`config.mk`:
```
export PLATFORM = ihp-sg13g2
export DESIGN_NAME = spi_master_tx
export DESIGN_NICKNAME = d
export VERILOG_FILES = /design/src/rtl/spi_master_tx.sv
export SDC_FILE = /design/constraint.sdc
export NUM_CORES = 1
export LEC_CHECK = 0
export ABC_AREA = 1
export ABC_CLOCK_PERIOD_IN_PS = 1200
export BUFFER_PORTS_ARGS = -buffer_cell sg13g2_buf_2
export CAP_MARGIN = 20
export CELL_PAD_IN_SITES_DETAIL_PLACEMENT = 0
export CELL_PAD_IN_SITES_GLOBAL_PLACEMENT = 1
export CORE_UTILIZATION = 45
export CTS_BUF_LIST = sg13g2_buf_4
export CTS_CLUSTER_SIZE = 4
export DETAILED_ROUTE_END_ITERATION = 8
export HOLD_SLACK_MARGIN = 0.15
export PLACE_DENSITY = 0.94
export SETUP_SLACK_MARGIN = 0.3
export SLEW_MARGIN = 40
export SYNTH_ARGS = -nofsm -noshare
export SYNTH_HDL_FRONTEND = slang
export SYNTH_SLANG_ARGS = --single-unit
```
`constraint.sdc`:
```
create_clock -name clk -period 1.2 [get_ports clk]
set_input_delay 0.18 -clock clk [delete_from_list [all_inputs] [get_ports clk]]
set_output_delay 0.18 -clock clk [all_outputs]
set_load 0.01 [all_outputs]
```
`src/rtl/spi_master_tx.sv`:
```
// spi_master_tx - byte-frame SPI master transmitter.
//
// Emits one frame per accepted start request: cs falls, then DATA_WIDTH+2
// sclk pulses (a lead pulse, DATA_WIDTH data pulses, a trail pulse), then cs
// rises together with a one-cycle done pulse. mosi is updated on rising sclk
// so it is stable at every falling edge, where the downstream slave samples.
//
// Ports:
//   clk   in   system clock, rising-edge logic
//   rst   in   asynchronous active-high reset
//   start in   frame request, honoured only while idle
//   din   in   DATA_WIDTH word, captured when start is accepted
//   sclk  out  SPI clock, idles low
//   mosi  out  serial data, MSB first
//   cs    out  active-low chip select, idles high
//   busy  out  high from start acceptance until done
//   done  out  one-cycle end-of-frame pulse
module spi_master_tx #(
  parameter int DATA_WIDTH = 8,
  parameter int CLK_DIV    = 4
) (
  input  logic                  clk,
  input  logic                  rst,
  input  logic                  start,
  input  logic [DATA_WIDTH-1:0] din,
  output logic                  sclk,
  output logic                  mosi,
  output logic                  cs,
  output logic                  busy,
  output logic                  done
);

  localparam int DIV_W = (CLK_DIV > 1) ? $clog2(CLK_DIV) : 1;
  localparam int CNT_W = $clog2(DATA_WIDTH + 2);
  localparam logic [DIV_W-1:0] DIV_LAST   = DIV_W'(CLK_DIV - 1);
  localparam logic [CNT_W-1:0] PULSE_LAST = CNT_W'(DATA_WIDTH + 1);
  localparam logic [CNT_W-1:0] DATA_LAST  = CNT_W'(DATA_WIDTH);

  typedef enum logic [1:0] {
    IDLE  = 2'd0,
    LEAD  = 2'd1,
    SHIFT = 2'd2,
    TRAIL = 2'd3
  } state_t;

  state_t                state, state_nxt;
  logic [DATA_WIDTH-1:0] shreg, shreg_nxt;
  logic [DIV_W-1:0]      div, div_nxt;
  logic [CNT_W-1:0]      pulse, pulse_nxt;
  logic                  sclk_nxt, mosi_nxt, cs_nxt, busy_nxt, done_nxt;

  // State and output registers; every output comes straight from a flop.
  always_ff @(posedge clk or posedge rst) begin
    if (rst) begin
      state <= IDLE;
      shreg <= '0;
      div   <= '0;
      pulse <= '0;
      sclk  <= 1'b0;
      mosi  <= 1'b0;
      cs    <= 1'b1;
      busy  <= 1'b0;
      done  <= 1'b0;
    end else begin
      state <= state_nxt;
      shreg <= shreg_nxt;
      div   <= div_nxt;
      pulse <= pulse_nxt;
      sclk  <= sclk_nxt;
      mosi  <= mosi_nxt;
      cs    <= cs_nxt;
      busy  <= busy_nxt;
      done  <= done_nxt;
    end
  end

  // Next-state and next-output logic for the frame sequencer.
  always_comb begin
    state_nxt = state;
    shreg_nxt = shreg;
    div_nxt   = div;
    pulse_nxt = pulse;
    sclk_nxt  = sclk;
    mosi_nxt  = mosi;
    cs_nxt    = cs;
    busy_nxt  = busy;
    done_nxt  = 1'b0;

    case (state)
      IDLE: begin
        if (start) begin
          // MSB is presented immediately so the lead falling edge sees it.
          shreg_nxt = din;
          mosi_nxt  = din[DATA_WIDTH-1];
          cs_nxt    = 1'b0;
          busy_nxt  = 1'b1;
          div_nxt   = '0;
          pulse_nxt = '0;
          state_nxt = LEAD;
        end else begin
          state_nxt = IDLE;
        end
      end

      LEAD: begin
        // Low half-period before the lead pulse rises.
        if (div == DIV_LAST) begin
          div_nxt   = '0;
          sclk_nxt  = 1'b1;
          state_nxt = SHIFT;
        end else begin
          div_nxt = div + DIV_W'(1);
        end
      end

      SHIFT: begin
        if (div == DIV_LAST) begin
          div_nxt = '0;
          if (sclk) begin
            // Falling edge: pulse counter holds the number of completed falls.
            sclk_nxt = 1'b0;
            if (pulse == PULSE_LAST) begin
              state_nxt = TRAIL;
            end else begin
              pulse_nxt = pulse + CNT_W'(1);
            end
          end else begin
            // Rising edge of pulse k (k == pulse): data pulses shift out the
            // word, starting by re-presenting the MSB; trail pulse drives 0.
            sclk_nxt = 1'b1;
            if (pulse <= DATA_LAST) begin
              mosi_nxt  = shreg[DATA_WIDTH-1];
              shreg_nxt = shreg << 1;
            end else begin
              mosi_nxt = 1'b0;
            end
          end
        end else begin
          div_nxt = div + DIV_W'(1);
        end
      end

      TRAIL: begin
        // Hold sclk low one half-period after the trail pulse, then close.
        if (div == DIV_LAST) begin
          div_nxt   = '0;
          pulse_nxt = '0;
          cs_nxt    = 1'b1;
          busy_nxt  = 1'b0;
          done_nxt  = 1'b1;
          state_nxt = IDLE;
        end else begin
          div_nxt = div + DIV_W'(1);
        end
      end

      default: begin
        state_nxt = IDLE;
        div_nxt   = '0;
        pulse_nxt = '0;
        sclk_nxt  = 1'b0;
        mosi_nxt  = 1'b0;
        cs_nxt    = 1'b1;
        busy_nxt  = 1'b0;
      end
    endcase
  end

endmodule

```
==> results of run 1 <==
[stage by stage]
stage | cell area (um^2) | total power [mW]
2_1_floorplan | 2119 | 2.073
3_3_place_gp | 2273 | 2.265
3_5_place_dp | 2273 | 2.297
4_1_cts | 2591 | 2.880
5_1_grt | 2673 | 3.211
6_report | 2673 | 3.029
[path summary, 6_finish.rpt]
| path | end | slack (ns) | cells after the start | startpoint |
|---|---|---|---|---|
| min in group asynchronous | pulse[0] | 0.24 | 2 | rst |
| worst min register to register | shreg[4] | 0.29 | 2 | shreg[4] |
| worst min-delay path | busy | 0.19 | 3 | start |
| worst max-delay path | pulse[3] | 0.24 | 8 | state[1] |
| worst max register to register | pulse[3] | 0.24 | 8 | state[1] |
| max in group asynchronous | shreg[5] | 0.64 | 3 | rst |
[registers in the layout, summed over array words and instances, names as in the netlist]
register,flops
shreg,8
pulse,4
div,2
state,2
busy,1
cs,1
done,1
mosi,1
sclk,1
[cells by family after synthesis]
| kind of cell | Yosys count |
|---|---|
| compound gates | 19 |
| buf+inv | 23 |
| flops | 21 |
| simple gates | 94 |
[worst max-delay path, delay by kind of cell (launching register included)]
kind,cells,cell delay [ns]
flip-flops,1,0.24
AND/OR/NAND/NOR,7,0.52
buffers and inverters,1,0.09
[timing repair]
item	4_1_cts	5_1_grt
pin swaps	6	8
setup buffers	19	5
gates resized for setup	16	10
endpoints found under the setup margin	15	17
[placed cells by master (no fill, tap or decap)]
master    Yosys  final
a21o_1        1      1
nand2_1      50     44
dfrbpq_2      0      4
nor2_2        4      5
inv_4         0      1
nor2b_1       4      4
inv_1        18     21
nand2b_1      2      2
nand2_2       4     10
nor3_1        4      4
buf_1         0     19
a21oi_1       5      5
buf_4         2      8
nor2b_2       1      1
buf_2         2     22
buf_8         0      4
nand3_1      12     12
dfrbpq_1     21     17
o21ai_1      13     13
nor2_1       12     11
nand3b_1      1      1
[routing by layer]
layer | vias up | GRT usage [%] | share of wire [%]
Metal5 | - | 0 | 0
Metal4 | 0 | 0.1366 | 4.7
Metal3 | 44 | 7.809 | 40
Metal2 | 504 | 15.53 | 56
Metal1 | 617 | - | -
[final cells by class]
class,instances,area (um^2)
Clock buffer,5,72.58
Clock inverter,3,16.33
Fill cell,244,1707
Inverter,19,108.9
Multi-Input combinational cell,113,963.4
Sequential cell,21,1036
Timing Repair Buffer,48,475.4
[power by group through the flow]
stage / Combinational [mW] / Clock [mW] / Sequential, mW
after floorplan: 0.621 / 0 / 1.45
after global placement: 0.807 / 0 / 1.46
after detailed placement: 0.823 / 0 / 1.47
after CTS: 1.08 / 0.328 / 1.47
after global routing: 1.34 / 0.367 / 1.51
final: 1.22 / 0.322 / 1.48
==> metrics.yaml, run 1 <==
relSlewSlack_pct: 90.59
synth-xor-area-share_pct: 0
crit_required_ns: 1.28
route.metal4.wl_um: 195
antenna_found_initial: 0
gp_congestion: 0.4524
wl_metal2_um: 2326
synth.most_common_cell: "nand2_1"
yosys.area.top_type: "dfrbpq_1"
p_int_mw: 2.088
worstPathArrival_ns: 1.04
drv_fanout: 0
seq_power_share_pct: 49.0
firstDrtPassIters: 4
critPathMaxFanout: 5
dr_wl_metal3_um: 1649
die-area_mm2: 0.01074
synth_compound_area_share_pct: 8.305
yosys_warnings: 1
finalHoldViolCount: 0
synthMuxAreaShare_pct: 0
final_antenna_net_count: 0
sw_frac_of_total_pct: 31.04
report.final.slew_viol_count: 0
outcome: "complete, no violations"
ctsRootBufferMaster: "buf_4"
port_buffers: 15
cts_made_buffers: 5
initial_core_util_pct: 48.38
route.detailed.drc: 0
crit_path_end_kind: "register"
p_leak_nw: 121.4
finalSetupViolCount: 0
ir_drop_mv: 11.79
pwr-share-clk_pct: 10.6
dp_hpwl_um: 2757
hold_path_class: "in -> reg"
dp_slack_ns: 0.09049
drtIter0Drc: 66
crit_type: "reg -> reg"
setup_slack_ns: 0.2448
nets: 219
period_share_pct: 79.60
netlist.area_leader.share_pct: 48.54
cts_hold_buf: 0
skew_ns: 0.005895
synth_comb_area_leader: "simple AND/OR/NAND/NOR gates"
netlist_area_mm2: 0.002119
coreArea_mm2: 0.004380
final_util_pct: 61.02
wire_per_inst_um: 19.96
antenna_cells: 0
maxCapViolCount: 0
die_w_um: 103.6
cts-htree-levels: 2
grt_util_all_layers_pct: 5.604
area_growth_pct: 26.11
layout.cells.non_filler: 209
ys_seq_area_share_pct: 48.54
ys_types: 18
syn-num-nets: 168
switching_power_mw: 0.9401
vias: 1165
worstPathCellList: "nor2_2, nand2b_1, nand2_2, buf_4, nor2_2, nand2_2, nand2_1, nand2_1"
p_per_area_mw_per_mm2: 1133
crit_path_start_kind: "register"
grt_pass1_wl_um: 6516
tns_ns: 0
rsz0062_at_grt: "true"
synthTopCellsByArea: "dfrbpq_1 49%, nand2_1 17%, o21ai_1 5.6%"
power_frac_comb_pct: 40.4
clock_sinks: 21
viasPerCell: 5.574
grt-ovfl-total: 0
tap_cells: 0
ys_top_cells_by_count: "50 x nand2_1, 21 x dfrbpq_1, 18 x inv_1"
tightest_slew_ns: 0.2359
synthFlopType: "dfrbpq_1"
clockBufferDepth: 2
routed_wl_um: 4171
synth-simple-area-share_pct: 35.96
clock_latency_ns: 0.19
grt_max_degree: 9
finalCriticalPeriod_ns: 0.9552
max_freq_mhz: 1047
fin_worst_hold_slack_ns: 0.1869
synth_seq_cells: 21
syn-instance-count: 157
path_clk_slew_ns: 0.05
num_rows: 17
cts_tree: "built"
die_h_um: 103.6
layout-drive-gt1-share_pct: 26.32
critical-path-max-stage-delay_ns: 0.24
grt_pass1_vias: 1062
io_pins: 16
dp_cells: 177
avgSynthCellArea_um2: 13.50
cp_slowest_cell: "dfrbpq_2"
Note: power is estimated with default switching activity, not from simulation.
==> run 2: changes to the inputs <==
ABC_AREA = 0   (was 1)
ABC_CLOCK_PERIOD_IN_PS = 900   (was 1200)
CORE_UTILIZATION = 47   (was 45)
clock period = 0.9 ns   (was 1.2 ns; I/O delays follow)
==> metrics.yaml, run 2 <==
multi_input_area_um2: 843.7  # was 963.4 um^2
die_w_um: 99.18  # was 103.6 um
ys_seq_area_share_pct: 53.14  # was 48.54%
routed_wl_um: 3797  # was 4171 um
crit_path_end_kind: "register"  # unchanged
busiest_layer: "Metal2"  # unchanged
worstPathArrival_ns: 1.02  # was 1.04 ns
yosys.area.top_type: "dfrbpq_1"  # unchanged
viasPerCell: 5.717  # was 5.574
top_regs: "shreg: 8 flops, pulse: 4 flops"  # unchanged
p_per_area_mw_per_mm2: 598.7  # was 1133 mW/mm^2
skew_ns: 0.001217  # was 0.005895 ns
wire_per_inst_um: 21.95  # was 19.96 um
antenna_cells: 0  # unchanged
netlist.area_leader.share_pct: 53.14  # was 48.54%
cts-htree-levels: 2  # unchanged
grt-ovfl-total: 0  # unchanged
clock_latency_ns: 0.19  # about the same
antenna_found_initial: 0  # unchanged
critPathMaxFanout: 4  # was 5
synth_seq_cells: 21  # unchanged
finalHoldViolCount: 0  # unchanged
final_antenna_net_count: 0  # unchanged
seq_area_mm2: 0.001043  # was 0.001036 mm^2
ir_drop_mv: 6.080  # was 11.79 mV
avgSynthCellArea_um2: 18.26  # was 13.50 um^2
grt_pass1_wl_um: 6220  # was 6516 um
num_rows: 16  # was 17
grt_util_all_layers_pct: 5.940  # was 5.604%
tightest_slew_ns: 0.2035  # was 0.2359 ns
placed_area_mm2: 0.002272  # was 0.002273 mm^2
firstDrtPassIters: 4  # unchanged
coreArea_mm2: 0.003861  # was 0.004380 mm^2
cts_tree: "built"  # unchanged
violations: "setup timing"
synthFlopType: "dfrbpq_1"  # unchanged
rsz0062_at_grt: "true"  # unchanged
port_buffers: 15  # unchanged
path_clk_slew_ns: 0.04  # was 0.05 ns
top_register: "shreg"  # unchanged
relSlewSlack_pct: 91.89  # was 90.59%
finalCriticalPeriod_ns: 0.9453  # was 0.9552 ns
synthTopCellsByArea: "dfrbpq_1 53%, mux2_1 12%, o21ai_1 7.5%"  # was dfrbpq_1 49%, nand2_1 17%, o21ai_1 5.6%
drtIter0Drc: 78  # was 66
ys_top_cells_by_count: "21 x dfrbpq_1, 16 x o21ai_1, 13 x mux2_1"  # was 50 x nand2_1, 21 x dfrbpq_1, 18 x inv_1
ctsRootBufferMaster: "buf_4"  # unchanged
period_share_pct: 105.0  # was 79.60%
grt_max_degree: 9  # unchanged
maxCapViolCount: 0  # unchanged
setup_slack_ns: -0.04531  # was 0.2448 ns
die-area_mm2: 0.009837  # was 0.01074 mm^2
grtUsagemetal4_pct: 0  # was 0.1366%
dp_slack_ns: -0.1455  # was 0.09049 ns
syn-instance-count: 106  # was 157
p_leak_nw: 90.94  # was 121.4 nW
netlist_area_mm2: 0.001936  # was 0.002119 mm^2
initial_core_util_pct: 50.14  # was 48.38%
crit_path_start_kind: "register"  # unchanged
dp_hpwl_um: 2552  # was 2757 um
finalSetupViolCount: 9  # was 0
report.final.slew_viol_count: 0  # unchanged
vias: 989  # was 1,165
fill_cells: 176  # was 244
outcome: "complete, but fails checks"  # was complete, no violations
grt_use_metal2_pct: 16.82  # was 15.53%
cts_made_buffers: 5  # unchanged
layout_common_cells: "25 x buf_1, 21 x buf_2, 16 x o21ai_1"  # was 44 x nand2_1, 22 x buf_2, 21 x inv_1
area_growth_pct: 45.45  # was 26.11%
max_freq_mhz: 1058  # was 1047 MHz
tap_cells: 0  # unchanged
clockBufferDepth: 2  # unchanged
gp_congestion: 0.4595  # was 0.4524
synth.most_common_cell: "dfrbpq_1"  # was nand2_1
grt_util_metal3_pct: 8.049  # was 7.809%
final_area_mm2: 0.002816  # was 0.002673 mm^2
grt_pass1_vias: 998  # was 1,062
crit_required_ns: 0.97  # was 1.28 ns
route.detailed.drc: 0  # unchanged
largest_reg_flops: 8  # unchanged
yosys_warnings: 1  # unchanged
hold_path_class: "in -> reg"  # unchanged
nets: 183  # was 219
fin_worst_hold_slack_ns: 0.1492  # was 0.1869 ns
layout-drive-gt1-share_pct: 38.15  # was 26.32%
syn-num-nets: 117  # was 168
io_pins: 16  # unchanged
crit_type: "reg -> reg"  # unchanged
drv_fanout: 0  # unchanged
layout_commonest_cell: "buf_1"  # was nand2_1
clock_sinks: 21  # unchanged
die_h_um: 99.18  # was 103.6 um
ys_types: 23  # was 18
-- run 2: changes by cell type after synthesis, moves of 3 or more --
cell	change
nor2b_1	-3
nor2_1	-6
inv_1	-8
nand3_1	-8
mux2_1	+13
nor2_2	-4
a22oi_1	+3
nand2_2	-4
and2_1	+3
o21ai_1	+3
nand2_1	-43
-- run 2: area by class of cell --
type	instances	share of cell area [%]
clock buffers	5	2.577
multi-input cells	72	29.96
clock inverters	3	0.5799
flip-flops and latches	21	37.05
inverters	10	2.448
repair buffers	62	27.38
-- run 2: power by group --
part,switching [mW],internal [mW],total [mW]
combinational,0.0199,0.0204,0.0403
clock,0.205,0.214,0.419
sequential,0.00151,1.22,1.23
-- run 2: logic make-up after synthesis --
kind of cell	synth area share [%]
AND/OR/NAND/NOR	15.84
AO/OA/AOI/OAI	11.80
flip-flops	53.14
multiplexers	12.18
buffers and inverters	5.530
XOR/XNOR	1.500
-- run 2: final timing paths --
kind                           from  cells after the start        to  slack, ns
min in group asynchronous       rst                      2  shreg[1]       0.21
setup / recovery           state[1]                      6  shreg[4]      -0.05
setup reg to reg           state[1]                      6  shreg[4]      -0.05
max in group asynchronous       rst                      3      busy       0.48
hold / removal               din[0]                      3  shreg[0]       0.15
hold reg to reg            pulse[3]                      2  pulse[3]       0.30
-- run 2: through the flow --
step | TNS (ns) | std cells | util, % | power [mW]
global route | -0.9990 | 173 | 72.93 | 1.738
finish | -0.2821 | 173 | 72.93 | 1.686
global placement | -0.8133 | 145 | 58.83 | 1.276
CTS | -0.02305 | 165 | 70.07 | 1.695
floorplan | -1.221 | 106 | - | 1.255
detailed placement | -1.229 | 145 | 58.83 | 1.279
-- run 2: routing by layer --
metal / vias to the layer above / share of wire, % / routed length [um]
Metal1: 518 / - / -
Metal2: 439 / 56 / 2138
Metal3: 32 / 39 / 1489
Metal4: 0 / 4.5 / 169
Metal5: - / 0 / 0
-- run 2: worst max-delay path: stages (launching register included) --
cell,delay (ns)
dfrbpq_2,0.21
buf_8,0.08
nor2b_2,0.10
buf_1,0.07
buf_2,0.09
mux2_1,0.17
mux2_1,0.11
-- run 2: what timing repair did --
action / in CTS / in global routing
hold endpoints to repair: 1 / 1
gates resized for setup: 40 / 7
pin swaps: 19 / 13
setup buffers: 12 / 8
endpoints found under the setup margin: 25 / 26
